<file path="src/rtl/fetch_pkg.sv">
// Shared definitions for the instruction-fetch front end: default widths,
// the buffered {pc, instr} entry, the fetch FSM states and a small helper.
package fetch_pkg;

  localparam int unsigned FETCH_ADDR_W   = 12;
  localparam int unsigned FETCH_INSTR_W  = 32;
  localparam int unsigned FETCH_RESET_PC = 0;

  typedef struct packed {
    logic [FETCH_ADDR_W-1:0]  pc;
    logic [FETCH_INSTR_W-1:0] instr;
  } fetch_entry_t;

  typedef enum logic {
    ST_RUN     = 1'b0,
    ST_FLUSHED = 1'b1
  } fetch_state_e;

  // Occupancy after one cycle of simultaneous push/pop.
  function automatic logic [1:0] next_count(input logic [1:0] count,
                                            input logic       push,
                                            input logic       pop);
    return count + {1'b0, push} - {1'b0, pop};
  endfunction

endpackage

</file>
<file path="src/rtl/fetch_skid_queue.sv">
// Two-entry FIFO between the imem capture stage and decode.
// Push and pop may occur in the same cycle; flush empties the queue.
// The caller guarantees no push into a full queue and no pop from empty.
module fetch_skid_queue
  import fetch_pkg::*;
#(
  parameter type entry_t = fetch_entry_t
) (
  input  logic       clock,
  input  logic       reset,
  input  logic       flush,
  input  logic       push,
  input  entry_t     push_data,
  input  logic       pop,
  output entry_t     head,
  output logic       valid,
  output logic [1:0] count
);

  entry_t mem [2];
  logic   rd_ptr;
  logic   wr_ptr;

  // Storage, pointers and occupancy; flush wins over push/pop bookkeeping.
  always_ff @(posedge clock) begin
    if (reset) begin
      mem[0] <= '0;
      mem[1] <= '0;
      rd_ptr <= 1'b0;
      wr_ptr <= 1'b0;
      count  <= '0;
    end else begin
      if (push) begin
        mem[wr_ptr] <= push_data;
      end
      if (flush) begin
        rd_ptr <= 1'b0;
        wr_ptr <= 1'b0;
        count  <= '0;
      end else begin
        if (push) wr_ptr <= ~wr_ptr;
        if (pop)  rd_ptr <= ~rd_ptr;
        count <= next_count(count, push, pop);
      end
    end
  end

  assign head  = mem[rd_ptr];
  assign valid = (count != 2'd0);

endmodule

</file>
<file path="src/rtl/instr_fetch_unit.sv">
// Instruction-fetch front end: owns the fetch PC, drives the synchronous
// imem, captures returned words into a 2-entry queue and hands them to decode
// over valid/ready. A one-cycle redirect squashes the queue and any in-flight
// read. Optional macro FETCH_PERF_EN adds saturating perf_fetched and
// perf_bubbles counters.
module instr_fetch_unit
  import fetch_pkg::*;
#(
  parameter int unsigned        ADDR_W   = FETCH_ADDR_W,
  parameter int unsigned        INSTR_W  = FETCH_INSTR_W,
  parameter logic [ADDR_W-1:0]  RESET_PC = ADDR_W'(FETCH_RESET_PC)
) (
  input  logic               clock,
  input  logic               reset,
  output logic [ADDR_W-1:0]  imem_addr,
  input  logic [INSTR_W-1:0] imem_q,
  input  logic               redirect_valid,
  input  logic [ADDR_W-1:0]  redirect_pc,
  output logic               out_valid,
  input  logic               out_ready,
  output logic [INSTR_W-1:0] out_instr,
  output logic [ADDR_W-1:0]  out_pc
`ifdef FETCH_PERF_EN
  ,
  output logic [31:0]        perf_fetched,
  output logic [31:0]        perf_bubbles
`endif
);

  typedef struct packed {
    logic [ADDR_W-1:0]  pc;
    logic [INSTR_W-1:0] instr;
  } entry_t;

  fetch_state_e       state;
  fetch_state_e       state_next;
  logic [ADDR_W-1:0]  fpc;
  logic               inflight;
  logic [ADDR_W-1:0]  inflight_pc;
  logic               pop;
  logic               push;
  logic               issue;
  logic [2:0]         occupancy;
  logic [1:0]         q_count;
  logic               q_valid;
  entry_t             q_head;
  entry_t             q_push_data;

  assign pop         = q_valid & out_ready;
  assign push        = inflight & ~redirect_valid;
  assign q_push_data = '{pc: inflight_pc, instr: imem_q};

  // Words already buffered or in flight, net of this cycle's pop; counting
  // the in-flight read keeps the queue from ever being overrun.
  assign occupancy = {1'b0, q_count} + {2'b00, inflight} - {2'b00, pop};

  // FSM state register.
  always_ff @(posedge clock) begin
    if (reset) state <= ST_RUN;
    else       state <= state_next;
  end

  // Next state and issue decision; redirect suppresses issue for its cycle.
  always_comb begin
    state_next = ST_RUN;
    issue      = 1'b0;
    if (redirect_valid) begin
      state_next = ST_FLUSHED;
    end else begin
      issue = (state == ST_FLUSHED) | (occupancy < 3'd2);
    end
  end

  // Fetch PC and the single outstanding imem read.
  always_ff @(posedge clock) begin
    if (reset) begin
      fpc         <= RESET_PC;
      inflight    <= 1'b0;
      inflight_pc <= '0;
    end else if (redirect_valid) begin
      fpc      <= redirect_pc;
      inflight <= 1'b0;
    end else if (issue) begin
      inflight    <= 1'b1;
      inflight_pc <= fpc;
      fpc         <= fpc + ADDR_W'(1);
    end else begin
      inflight <= 1'b0;
    end
  end

  fetch_skid_queue #(
    .entry_t (entry_t)
  ) u_queue (
    .clock     (clock),
    .reset     (reset),
    .flush     (redirect_valid),
    .push      (push),
    .push_data (q_push_data),
    .pop       (pop),
    .head      (q_head),
    .valid     (q_valid),
    .count     (q_count)
  );

  assign imem_addr = fpc;
  assign out_valid = q_valid;
  assign out_instr = q_head.instr;
  assign out_pc    = q_head.pc;

`ifdef FETCH_PERF_EN
  // Saturating counters of delivered instructions and decode-starved cycles.
  always_ff @(posedge clock) begin
    if (reset) begin
      perf_fetched <= '0;
      perf_bubbles <= '0;
    end else begin
      if (pop && (perf_fetched != '1)) begin
        perf_fetched <= perf_fetched + 32'd1;
      end
      if (out_ready && !q_valid && (perf_bubbles != '1)) begin
        perf_bubbles <= perf_bubbles + 32'd1;
      end
    end
  end
`endif

endmodule

</file>
<file path="config.mk">
export PLATFORM = asap7
export DESIGN_NAME = instr_fetch_unit
export DESIGN_NICKNAME = d
export VERILOG_FILES = /design/src/rtl/fetch_pkg.sv /design/src/rtl/fetch_skid_queue.sv /design/src/rtl/instr_fetch_unit.sv
export SDC_FILE = /design/constraint.sdc
export NUM_CORES = 1
export LEC_CHECK = 0
export BUFFER_PORTS_ARGS = -buffer_cell BUFx2_ASAP7_75t_R
export CAP_MARGIN = 20
export CORE_MARGIN = 1
export CORE_UTILIZATION = 45
export CORNER = TC
export CTS_CLUSTER_SIZE = 24
export DETAILED_ROUTE_END_ITERATION = 16
export GPL_TIMING_DRIVEN = 0
export PLACE_DENSITY = 0.75
export REMOVE_ABC_BUFFERS = 1
export SYNTH_ARGS = -nofsm -noshare
export SYNTH_HDL_FRONTEND = slang
export SYNTH_SLANG_ARGS = --single-unit
</file>
<file path="constraint.sdc">
# times in ps, capacitances in fF
create_clock -name clock -period 300 [get_ports clock]
set_input_delay 0 -clock clock [delete_from_list [all_inputs] [get_ports clock]]
set_output_delay 0 -clock clock [all_outputs]
set_load 1 [all_outputs]
</file>
Yosys cells after proc, flatten, opt, wreduce, memory -nomap -nowiden. Memories as Yosys holds them, arrays and structs flattened. A register that Yosys moved wholly into a read port is not among the register bits. Cells that the tools add are included. Widths: inputs -> output; s select.

Add/subtract/negate cells: 5. $mul: 0. Divide/modulo/power cells: 0. Order comparisons: 1. Eq/ne operators: 0. Shifts and indexed selects: 0. Multiplexer cells: 15. Bitwise operators: 6. Reductions and logical operators: 5.

Operators by type and width (number): $mux 44 (1); $reduce_or 44->1 (1); $mux 12 (2); $add 12x1->12 const B (1); $mux 1 (12); $reduce_bool 2->1 (2); $add 2x1->3 (1); $lt 3x2->1 const B (1); $not 1->1 (3); $sub 3x1->3 (1); $add 2x1->2 (1); $and 1x1->1 (2); $reduce_and 2->1 (1); $reduce_or 2->1 (1); $sub 2x1->2 (1); $or 1x1->1 (1).

Flip-flop bits (word level): 30. Bits in latches: 0. RAM bits: 88. Bits in read-only memories: 0. Bits of input ports: 48. Output and inout port bits: 57. Word-level logic and storage cells: 40. Memories kept: 1.

Memories: u_queue.mem (depth 2, bits a word 44, rd ports 1, clocked after memory_dff 1, write ports 2, RTL line fetch_skid_queue.sv:20) `entry_t mem [2];`.

Longest topological paths before layout. Gate-level depths: netlist of the first run.

Depth in word-level cells: 8. Mapped depth: 7. Gate-level depth less buffers: 5.

Modules after synthesis. From an unflattened synthesis of the first run, not the netlist that was laid out.

Cell total of the unflattened synthesis: 628. Area total of the unflattened synthesis: 80.875 um^2.

By module, submodules not included: fetch_skid_queue (instances 1, cells an instance 465, area each 60.944 um^2, sequential area each 27.119 um^2); instr_fetch_unit (instances 1, cells an instance 163, area each 19.931 um^2, sequential area each 7.582 um^2).

Worst setup path before layout of the first run. Ideal clock, no wire load.

Path type: register to register. Start: reg inflight. End: reg inflight_pc[0]. Setup time: 20.2 ps. Arrival: 254.9 ps. Data required time: 279.8 ps. Setup slack: 24.9 ps. Cell stages (with the launch flop): 8. Path buffers: 2. Period minus slack after synthesis: 275.1 ps. Cells stage by stage: DFFHQNx1 AO21x1 OAI21x1 AO21x1 BUFx2 BUFx2 NAND2x1 OA211x2.

Cells in the longest elaborated chain, start to end: 6.

Ends and longest elaborated chain: start, declared (RTL line instr_fetch_unit.sv:38) `logic inflight;`; start signal, assigned (RTL line instr_fetch_unit.sv:78) `inflight <= 1'b0;`; start signal, assigned (RTL line instr_fetch_unit.sv:82) `inflight <= 1'b0;`; start signal, assigned (RTL line instr_fetch_unit.sv:84) `inflight <= 1'b1;`; $add 2x1->3 (RTL line instr_fetch_unit.sv:55) `assign occupancy = {1'b0, q_count} + {2'b00, inflight} - {2'b00, pop};`; $sub 3x1->3 (RTL line instr_fetch_unit.sv:55); $lt 3x2->1 (RTL line instr_fetch_unit.sv:70) `issue = (state == ST_FLUSHED) | (occupancy < 3'd2);`; $or 1x1->1 (RTL line instr_fetch_unit.sv:70); $mux 1 (RTL line instr_fetch_unit.sv:67) `if (redirect_valid) begin`; $reduce_and 2->1 (no line); end signal, assigned (RTL line instr_fetch_unit.sv:85) `inflight_pc <= fpc;`; end, declared (RTL line instr_fetch_unit.sv:39) `logic [ADDR_W-1:0] inflight_pc;`.

No other way between the ends. A chain may end at the register's enable or synchronous reset.

Worst setup path after layout of the first run.
Start: reg inflight. End: reg fpc[10], in the netlist imem_addr[10].

Cells in the longest elaborated chain, start to end: 6.

Ends and longest elaborated chain: $add 2x1->3 (RTL line instr_fetch_unit.sv:55); $sub 3x1->3 (RTL line instr_fetch_unit.sv:55); $lt 3x2->1 (RTL line instr_fetch_unit.sv:70); $or 1x1->1 (RTL line instr_fetch_unit.sv:70); $mux 1 (RTL line instr_fetch_unit.sv:67); $reduce_bool 2->1 (no line); end signal, assigned (RTL line instr_fetch_unit.sv:81) `fpc <= redirect_pc;`; end signal, assigned (RTL line instr_fetch_unit.sv:86) `fpc <= fpc + ADDR_W'(1);`; end, declared (RTL line instr_fetch_unit.sv:37) `logic [ADDR_W-1:0] fpc;`.

No other way between the ends.

==> flow_summary.toml, run 1 <==
[sta]
min_period_over_period_pct = 96.98
clock.fmax_mhz = 3437
fin_ws_ps = 9.051
setup_violations = 0
headroom_to_the_max_slew_limit_pct = 55.60
final-hold-violation-count = 0
hold_slack_ps = 4.259
worst_pin_slew_ps = 142.1
fin_skew_ps = 5.905
drv_slew = 0
period_needed_ps = 290.9

[clocking]
cts-buffers-inserted = 17
cts_tree = "built"
clock-sinks = 119
cts-root-to-sink-buffers = 2
clkLatencyLatePin_ps = 83
ctsHtreeMaxLevel = 4
clk_pin_slew_worst_paths_ps = 13
cts_root_cell = "BUFx4_ASAP7_75t_R"

[layout]
ff_latch_area_um2 = 34.73
post_layout_nonfiller_instances = 971
design_area_um2 = 104.4
drive_above_1_share_pct = 52.45
multi_input_comb_area_um2 = 33.77
syn2layout_area_growth_pct = 37.44
final.fill_count = 667
antenna_diode_count = 0
num-nets-final = 912

[grt]
pin_count_of_the_biggest_net_entering_global_routing = 37
grt_overflow = 0
grt_pass1_vias = 6083
global_route_wire_length_before_repair_um = 2781
gr-usage-all-layers_pct = 9.328

[synthesis]
post_synth.cell_area_avg_um2 = 0.1288
yosysWarnings = 1
postSynthCellCount = 590
yosysTopAreaCell = "DFFHQNx1_ASAP7_75t_R"
synth.area.top_cells = "DFFHQNx1_ASAP7_75t_R 46%, OA21x2_ASAP7_75t_R 11%, NAND2x1_ASAP7_75t_R 7.1%"
synthDominantCellAreaShare_pct = 45.67
synth.yosys.seq_area_share_pct = 45.67
netlist-cell-type-count = 25
mappedNetlistArea_um2 = 75.98
ys_seq_elements = 119

[setup_path]
timing.critical_path.mode_cell = "OA21x2_ASAP7_75t_R"
path_max_fanout = 9
path_delay_family = "compound AO/OA/AOI/OAI gates"
cp_slowest_stage_delay_ps = 70
critical_path.cell_chain = "OA21x2, OAI21x1, AOI211x1, AO221x1, BUFx2, OA21x2"
worst-endpoint-required_ps = 376
launching_element_type_of_the_critical_path = "register"
critPathSlowestCell = "DFFHQNx1_ASAP7_75t_R"
crit_type = "register to register"
critPathArrivalTime_ps = 367
cp-end-kind = "register"
cp.buffers_inverters = 1

[die]
ioPinCount = 105
fp.dieArea_um2 = 224.8
initial_core_util_pct = 46.20
dieHeight_um = 14.99
core-area_um2 = 164.5
rows = 47
floorplan.die.width_um = 14.99

[routing]
wirelength_um = 1750
avgViaCountPerCell = 6.661
wire_per_inst_um = 1.802
wl_m2_um = 614
antenna_violating_nets_post_route = 0
drt_pre_antenna_iters = 4
dr_wl_m3_um = 889
drc = 0
detail_route.iter0.violations = 189
route.m4.wl_um = 201
route.vias.total = 6468

[placed_design]
buffer_ports.inserted = 104
place_area_um2 = 84.96
dp_slack_ps = -61.61
post-place-cells = 750
gp_congestion = 0.5333
hpwl_um = 1038

[pwr]
finalPower_mw = 1.179
static-leakage-power_nw = 106.0
vdd.ir_drop.worst_uv = 4214
power_density_mw_per_mm2 = 11290

[outcome]
run_status = "completed"

[run]
maxCapViolations = 0

[worst_hold_path]
hold_path.class = "input pin to register"
-- report_power, final --
group	switching, mW	leakage (nW)	internal (mW)
sequential	0.0151	26.4	0.495
clock	0.178	7.45	0.342
combinational	0.0617	72.2	0.0867
total	0.255	106	0.924
-- worst register-to-register path: cells and delay by family (launching register included) --
family | cells | stage delay [ps]
AOI/OAI and AO/OA | 5 | 196
DFF | 1 | 70
buffers and inverters | 1 | 20
-- routing by layer --
layer | vias to the layer above | share of wire, % | global-route usage [%]
M7 | - | 0 | 0
M6 | 0 | 0 | 0
M2 | 3411 | 35 | 20.24
M3 | 438 | 51 | 18.96
M4 | 59 | 11 | 3.442
M1 | 2560 | - | -
M5 | 0 | 2.6 | 2.709
-- final cells by class --
cell class / instances / area share (%)
clock buffers: 32 / 5.027
flip-flops and latches: 119 / 33.26
inverters: 96 / 4.035
multi-input cells: 328 / 32.34
repair buffers: 302 / 22.72
well taps: 94 / 2.625
-- kinds of logic (layout without fill, tap and decap cells) --
kind of cell / Yosys count / in the layout / share of synthesized area [%]
buf+inv: 143 / 430 / 10.04
simple gates: 116 / 116 / 13.66
xor+xnor: 3 / 3 / 0.6333
compound gates: 209 / 209 / 29.99
flops: 119 / 119 / 45.67
-- flip-flops by register name, indices dropped and copies added, names as in the netlist, named ones only --
| signal | cells |
|---|---|
| u_queue.wr_ptr | 1 |
| u_queue.mem | 88 |
| inflight | 1 |
| imem_addr | 12 |
| state | 1 |
| u_queue.count | 2 |
| u_queue.rd_ptr | 1 |
| inflight_pc | 12 |
-- Yosys cell counts --
| master | number |
|---|---|
| OA211x2_ASAP7_75t_R | 20 |
| AND2x2_ASAP7_75t_R | 10 |
| AND4x1_ASAP7_75t_R | 5 |
| INVx1_ASAP7_75t_R | 96 |
| XOR2x2_ASAP7_75t_R | 1 |
| BUFx2_ASAP7_75t_R | 47 |
| OR4x1_ASAP7_75t_R | 4 |
| NOR3x1_ASAP7_75t_R | 1 |
| XNOR2x2_ASAP7_75t_R | 2 |
| NOR2x1_ASAP7_75t_R | 3 |
| DFFHQNx1_ASAP7_75t_R | 119 |
| AO21x1_ASAP7_75t_R | 37 |
| AOI211x1_ASAP7_75t_R | 1 |
| OA21x2_ASAP7_75t_R | 81 |
| OR5x1_ASAP7_75t_R | 1 |
| AOI21x1_ASAP7_75t_R | 1 |
| AND3x1_ASAP7_75t_R | 6 |
| NAND2x1_ASAP7_75t_R | 62 |
| AO32x1_ASAP7_75t_R | 34 |
| OAI21x1_ASAP7_75t_R | 14 |
| AO221x1_ASAP7_75t_R | 8 |
| OR2x2_ASAP7_75t_R | 5 |
| OAI22x1_ASAP7_75t_R | 12 |
| AOI22x1_ASAP7_75t_R | 1 |
| OR3x1_ASAP7_75t_R | 19 |
-- timing repair --
action / 4_1_cts / 5_1_grt
setup endpoints to repair: 69 / 39
hold buffers: 158 / 25
cloned: 0 / 1
resized for setup: 3 / 3
pin swaps: 1 / 1
endpoints found under the hold margin: 94 / 29
setup buffers: 4 / 1
-- through the flow --
step,TNS (ps),util [%]
2_1_floorplan,-4865,-
3_3_place_gp,-18490,50.39
3_5_place_dp,-1401,51.66
4_1_cts,0,62.19
5_1_grt,-0.4614,63.49
6_report,0,63.49
-- cells in the final DEF, fill, tap and decap left out, types with 2 or more instances in the layout --
cell and count:
NOR2x1_ASAP7_75t_R 3, BUFx16f_ASAP7_75t_R 2, BUFx4f_ASAP7_75t_R 4, AND3x2_ASAP7_75t_R 2
DFFHQNx1_ASAP7_75t_R 118, BUFx3_ASAP7_75t_R 2, OR3x1_ASAP7_75t_R 18, AO32x1_ASAP7_75t_R 34
OR4x1_ASAP7_75t_R 4, AND4x1_ASAP7_75t_R 5, OA21x2_ASAP7_75t_R 81, OAI22x1_ASAP7_75t_R 12
AND3x1_ASAP7_75t_R 4, BUFx6f_ASAP7_75t_R 4, BUFx2_ASAP7_75t_R 294, XNOR2x2_ASAP7_75t_R 2
OAI21x1_ASAP7_75t_R 14, OA211x2_ASAP7_75t_R 20, OR2x2_ASAP7_75t_R 5, AND2x2_ASAP7_75t_R 10
AO221x1_ASAP7_75t_R 8, NAND2x1_ASAP7_75t_R 61, BUFx10_ASAP7_75t_R 24, INVx1_ASAP7_75t_R 95
AO21x1_ASAP7_75t_R 36
-- path summary, 6_finish.rpt --
kind / startpoint / end / slack [ps] / cells after the start
max reg2reg: inflight / imem_addr[10] / 9 / 6
min reg2reg: u_queue.mem[0][41] / u_queue.mem[0][41] / 54 / 1
min: out_ready / u_queue.count[1] / 4 / 6
max: inflight / imem_addr[10] / 9 / 6
Note: power is estimated with default switching activity, not from simulation.
==> run 2: changes to the inputs <==
--- a/config.mk
+++ b/config.mk
@@ -5,8 +5,10 @@
 export SDC_FILE = /design/constraint.sdc
 export NUM_CORES = 1
 export LEC_CHECK = 0
+export ABC_AREA = 1
 export BUFFER_PORTS_ARGS = -buffer_cell BUFx2_ASAP7_75t_R
 export CAP_MARGIN = 20
+export CORE_ASPECT_RATIO = 0.6
 export CORE_MARGIN = 1
 export CORE_UTILIZATION = 45
 export CORNER = TC
==> run 2 against run 1 <==
  * The flow now finishes with violations (setup timing)
  * Design area about the same
  * Core utilization decreased by 1.5 points
  * Global-route usage increased by 0.71 points
  * Critical path type is now register to output port
  * Highest routed layer unchanged
==> flow_summary.toml, run 2 <==
[grt]
pin_count_of_the_biggest_net_entering_global_routing = 46
global_route_wire_length_before_repair_um = 2959
gr-usage-all-layers_pct = 10.04
grt_overflow = 0
grt_pass1_vias = 6319

[layout]
layout.cells.most_common = "BUFx2_ASAP7_75t_R"
max_ffs_per_register = 88
syn2layout_area_growth_pct = 35.45
drive_above_1_share_pct = 42.94
antenna_diode_count = 0
num-nets-final = 928
multi_input_comb_area_um2 = 33.87
final.fill_count = 778
ff_latch_area_um2 = 34.74
largest_register = "u_queue.mem"
final_cell_mix = "285 x BUFx2_ASAP7_75t_R, 118 x INVx1_ASAP7_75t_R, 117 x DFFHQNx1_ASAP7_75t_R"

[synthesis]
synth_top_cells_by_count = "119 x DFFHQNx1_ASAP7_75t_R, 118 x INVx1_ASAP7_75t_R, 88 x AO32x1_ASAP7_75t_R"
synthDominantCellAreaShare_pct = 45.05
ys_seq_elements = 119
yosysTopAreaCell = "DFFHQNx1_ASAP7_75t_R"
postSynthCellCount = 608
post_synth.cell_area_avg_um2 = 0.1267
asr_flop_ratio_synth_pct = 0
yosysMostFrequentCell = "DFFHQNx1_ASAP7_75t_R"
mappedNetlistArea_um2 = 77.03
netlist-cell-type-count = 22
synth.area.top_cells = "DFFHQNx1_ASAP7_75t_R 45%, AO32x1_ASAP7_75t_R 13%, NOR2x1_ASAP7_75t_R 8.3%"
yosysWarnings = 1
postSynth.topFlopCell = "DFFHQNx1_ASAP7_75t_R"
synth.yosys.seq_area_share_pct = 45.05

[sta]
min_period_over_period_pct = 105.6
fin_skew_ps = 5.137
clock.fmax_mhz = 3157
headroom_to_the_max_slew_limit_pct = 44.74
hold_slack_ps = 4.661
worst_pin_slew_ps = 176.8
period_needed_ps = 316.7
fin_setup_tns_ps = -189.3
setup_violations = 18
final-hold-violation-count = 0
fin_ws_ps = -16.71
drv_slew = 0

[clocking]
cts-root-to-sink-buffers = 2
cts-buffers-inserted = 17
cts_root_cell = "BUFx4_ASAP7_75t_R"
clkLatencyLatePin_ps = 83
ctsHtreeMaxLevel = 4
clk_pin_slew_worst_paths_ps = 14
clock-sinks = 119
cts_tree = "built"

[placed_design]
hpwl_um = 1058
buffer_ports.inserted = 104
gp_congestion = 0.5178
dp_slack_ps = -89.39

[pwr]
power_report.internal_total_mw = 0.9352
power_density_mw_per_mm2 = 11550
sequential_share_of_power_pct = 41.2
static-leakage-power_nw = 96.16
power_switching_share_pct = 22.41
clockPowerShare_pct = 47.0
vdd.ir_drop.worst_uv = 3472
p_comb_share_pct = 11.8
power_switching_mw = 0.2701

[routing]
drt_pre_antenna_iters = 4
avgViaCountPerCell = 6.701
wirelength_um = 1848
drc = 0
wire_per_inst_um = 1.913
antenna_violating_nets_post_route = 0
detail_route.iter0.violations = 103
route.vias.total = 6473

[setup_path]
path_delay_family = "flip-flops"
critPathArrivalTime_ps = 317
critical_path.cell_chain = "BUFx16f, NOR2x1, AO21x1, BUFx2"
path_max_fanout = 72
worst-endpoint-required_ps = 300
cp-end-kind = "output port"
crit_type = "register to output port"
cp.buffers_inverters = 2
cp_slowest_stage_delay_ps = 69
launching_element_type_of_the_critical_path = "register"
critPathSlowestCell = "DFFHQNx3_ASAP7_75t_R"

[run]
maxCapViolations = 0

[outcome]
run_status = "finished with violations"
failed_checks = "setup timing"

[die]
floorplan.die.width_um = 18.89
ioPinCount = 105
initial_core_util_pct = 45.76
core-area_um2 = 168.3
dieHeight_um = 12.13
fp.dieArea_um2 = 229.2
rows = 37

[worst_hold_path]
hold_path.class = "input pin to register"
## run 2: changes by cell type after synthesis, moves of 22 or more
cell,previous run,this run
AO32x1_ASAP7_75t_R,34,88
OA21x2_ASAP7_75t_R,81,4
AOI21x1_ASAP7_75t_R,1,23
INVx1_ASAP7_75t_R,96,118
NOR2x1_ASAP7_75t_R,3,73
NAND2x1_ASAP7_75t_R,62,22
## run 2: kinds of logic (layout without fill, tap and decap cells)
| family | count (synthesis) | after routing | share of synthesized area [%] |
|---|---|---|---|
| compound gates | 179 | 180 | 24.93 |
| xor+xnor | 8 | 8 | 1.666 |
| buf+inv | 167 | 448 | 11.53 |
| flops | 119 | 119 | 45.05 |
| simple gates | 135 | 137 | 16.83 |
## run 2: through the flow
stage | utilization, % | area, um2 | total power, mW | cells
2_1_floorplan | - | 73.60 | 0.5701 | 564
3_3_place_gp | 49.51 | 83.34 | 0.6030 | 742
3_5_place_dp | 50.54 | 85.06 | 0.6100 | 750
4_1_cts | 61.33 | 103.2 | 1.203 | 948
5_1_grt | 61.99 | 104.3 | 1.233 | 966
6_report | 61.99 | 104.3 | 1.205 | 966
## run 2: worst paths after layout
kind,startpoint,end,slack [ps],cells after the start
max,register,out_pc[1],-17,4
max reg2reg,inflight,u_queue.mem[1][8],10,4
min,out_ready,u_queue.count[0],5,6
min reg2reg,u_queue.mem[0][9],u_queue.mem[0][9],63,2
## run 2: final cells by class
cell class / instances / area share, %
timing repair buffer: 294 / 21.53
multi-input combinational: 325 / 32.46
clock buffer: 29 / 5.240
clock inverter: 2 / 0.1677
inverter: 123 / 5.226
sequential: 119 / 33.30
tap: 74 / 2.068
## run 2: power groups by stage
stage               logic [mW]  registers, mW  clock network [mW]
global route             0.150          0.497               0.587
detailed placement      0.0999          0.510                   0
finish                   0.143          0.497               0.566
floorplan               0.0602          0.510                   0
global placement        0.0923          0.511                   0
CTS                      0.137          0.497               0.570
## run 2: timing repair
item | in CTS | in global routing
gates cloned | 3 | 0
resized for setup | 2 | 2
endpoints found under the hold margin | 86 | 20
endpoints found under the setup margin | 113 | 37
setup buffers | 4 | 0
pin swaps | 3 | 1
hold buffers | 160 | 19
## run 2: per-layer routing
metal	GRT usage [%]	vias up	part of all wire, %	wire (um)
M2	21.51	3433	37	688
M3	20.79	381	50	922
M4	4.000	76	9.8	182
M1	-	2583	-	-
M6	0	0	0	0
M5	2.683	0	3.0	55
M7	0	-	0	0
## run 2: worst reg2reg max path, stage by stage (launching register included)
cell and delay [ps]:
DFFHQNx1_ASAP7_75t_R 80, NOR2x2_ASAP7_75t_R 55, INVx1_ASAP7_75t_R 38, OA21x2_ASAP7_75t_R 60, AO32x1_ASAP7_75t_R 43
==> run 3: changes to the inputs <==
--- a/config.mk
+++ b/config.mk
@@ -15,7 +15,7 @@
 export CTS_CLUSTER_SIZE = 24
 export DETAILED_ROUTE_END_ITERATION = 16
 export GPL_TIMING_DRIVEN = 0
-export PLACE_DENSITY = 0.75
+export PLACE_DENSITY = 0.68
 export REMOVE_ABC_BUFFERS = 1
 export SYNTH_ARGS = -nofsm -noshare
 export SYNTH_HDL_FRONTEND = slang
==> run 3 against run 2 <==
  * The run now ends clean
  * Clock power fell by 8.0%
  * First-iteration DRC count rose by 53%
  * Global-route usage fell by 0.64 points
  * Sequential power barely moved
  * Combinational power barely moved
  * Flip-flop and latch count did not move
  * Critical path type is now register to register
  * Largest cell class unchanged
  * Largest power group unchanged
==> flow_summary.toml, run 3 (synthesis gave the netlist of run 2 again) <==
[layout]
final_cell_mix = "288 x BUFx2_ASAP7_75t_R, 117 x INVx1_ASAP7_75t_R, 115 x DFFHQNx1_ASAP7_75t_R"
post_layout_nonfiller_instances = 973
final.fill_count = 821
postLayoutCoreUtil_pct = 62.33
layout.cells.most_common = "BUFx2_ASAP7_75t_R"
num-nets-final = 934
drive_above_1_share_pct = 43.83
antenna_diode_count = 0
max_ffs_per_register = 88
syn2layout_area_growth_pct = 36.19
largest_register = "u_queue.mem"

[routing]
detail_route.iter0.violations = 158
route.vias.total = 6519
avgViaCountPerCell = 6.700
drt_pre_antenna_iters = 4
wire_per_inst_um = 1.847
antenna_violating_nets_post_route = 0
wirelength_um = 1797
drc = 0

[setup_path]
worst-endpoint-required_ps = 374
worst_r2r_path_depth = 6
critPathArrivalTime_ps = 364
crit_type = "register to register"
path_max_fanout = 23
cp-end-kind = "register"
r2r_start = "inflight"
launching_element_type_of_the_critical_path = "register"
setup_slack_of_the_most_critical_reg_to_reg_path_ps = 11
worst_r2r_endpoint = "u_queue.mem[0][30]"

[sta]
final-hold-violation-count = 0
headroom_to_the_max_slew_limit_pct = 51.33
drv_slew = 0
setup_violations = 0
fin_ws_ps = 10.70
grt_setup_unrepaired = "false"
min_period_over_period_pct = 96.43
period_needed_ps = 289.3
clock.fmax_mhz = 3457
worst_pin_slew_ps = 155.7
fin_setup_tns_ps = 0
fin_skew_ps = 5.288

[pwr]
power_density_mw_per_mm2 = 11070
clockPowerShare_pct = 44.9
power_report.internal_total_mw = 0.8774
power_switching_share_pct = 24.45
power_switching_mw = 0.2839
sequential_share_of_power_pct = 42.7
p_comb_share_pct = 12.4
finalPower_mw = 1.161
vdd.ir_drop.worst_uv = 3833
static-leakage-power_nw = 97.80

[worst_hold_path]
hold_path_startpoint = "reset"
hold_path.class = "input pin to register"
worst_hold_path.endpoint = "state"
holdPathStages = 3

[grt]
global_route_wire_length_before_repair_um = 2821
grt_pass1_vias = 6241
pin_count_of_the_biggest_net_entering_global_routing = 77
gr-usage-all-layers_pct = 9.398
grt_overflow = 0

[die]
initial_core_util_pct = 45.76
fp.dieArea_um2 = 229.2
dieHeight_um = 12.13
ioPinCount = 105
core-area_um2 = 168.3
rows = 37
floorplan.die.width_um = 18.89

[placed_design]
dp_slack_ps = -85.88
post-place-cells = 750
gp_congestion = 0.5265
hpwl_um = 1050
buffer_ports.inserted = 104

[clocking]
cts-buffers-inserted = 17
cts-root-to-sink-buffers = 2
clock-sinks = 119
clkLatencyLatePin_ps = 83
ctsHtreeMaxLevel = 4
cts_tree = "built"
cts_root_cell = "BUFx4_ASAP7_75t_R"
clk_pin_slew_worst_paths_ps = 15

[run]
maxCapViolations = 0

[outcome]
run_status = "completed"
run 3: cell count changes in the layout (fill, tap and decap cells not counted), sizes merged:
cell	previous run	this run
INV	125	132
AND2	11	12
BUF	323	322
run 3: how the worst max path moves through the flow:
stage                     start                  to
2_1_floorplan          register        out_instr[0]
3_3_place_gp           register           out_pc[2]
3_5_place_dp           inflight  u_queue.mem[1][28]
4_1_cts        u_queue.count[0]        imem_addr[0]
5_1_grt        u_queue.count[0]        imem_addr[1]
6_report               inflight  u_queue.mem[0][30]
run 3: through the flow:
stage	area [um2]	hold WS (ps)
2_1_floorplan	73.60	-5.291
3_3_place_gp	83.34	28.24
3_5_place_dp	85.29	28.58
4_1_cts	102.6	-44.29
5_1_grt	104.9	1.870
6_report	104.9	0.7271
run 3: final cells by class:
class                      count  area [um2]  area share [%]
tap                           74       2.158           2.057
multi-input combinational    326       34.07           32.48
clock inverter                 9      0.7436          0.7088
sequential                   119       34.77           33.15
clock buffer                  23       4.432           4.225
timing repair buffer         299       23.26           22.17
inverter                     123       5.468           5.212
run 3: what timing repair did:
item	in CTS	in global routing
setup buffers	3	1
endpoints found under the setup margin	106	63
resized for setup	4	4
cloned	3	2
pin swaps	1	2
hold buffers	159	24
hold endpoints to repair	84	18
run 3: worst max-delay path, stage by stage (launching register included):
cell and delay, ps:
DFFHQNx2_ASAP7_75t_R 79, INVx2_ASAP7_75t_R 26, AND2x6_ASAP7_75t_R 37, AOI21x1_ASAP7_75t_R 21, BUFx10_ASAP7_75t_R 37, BUFx10_ASAP7_75t_R 30
AO32x1_ASAP7_75t_R 35
run 3: layer usage:
metal  part of all wire, %  routed length (um)  up-vias  track usage (%)
M7                       0                   0        -                0
M6                       0                   0        0                0
M5                     2.6                  46        0            1.921
M4                      12                 219       70            4.034
M3                      47                 848      399            18.93
M2                      38                 683     3453            21.00
M1                       -                   -     2597                -
run 3: power groups by stage:
stage          Clock [mW]  Combinational [mW]  Sequential (mW)
2_1_floorplan           0              0.0602            0.510
3_3_place_gp            0              0.0928            0.511
3_5_place_dp            0               0.101            0.510
4_1_cts             0.524               0.136            0.497
5_1_grt             0.542               0.150            0.496
6_report            0.521               0.144            0.496
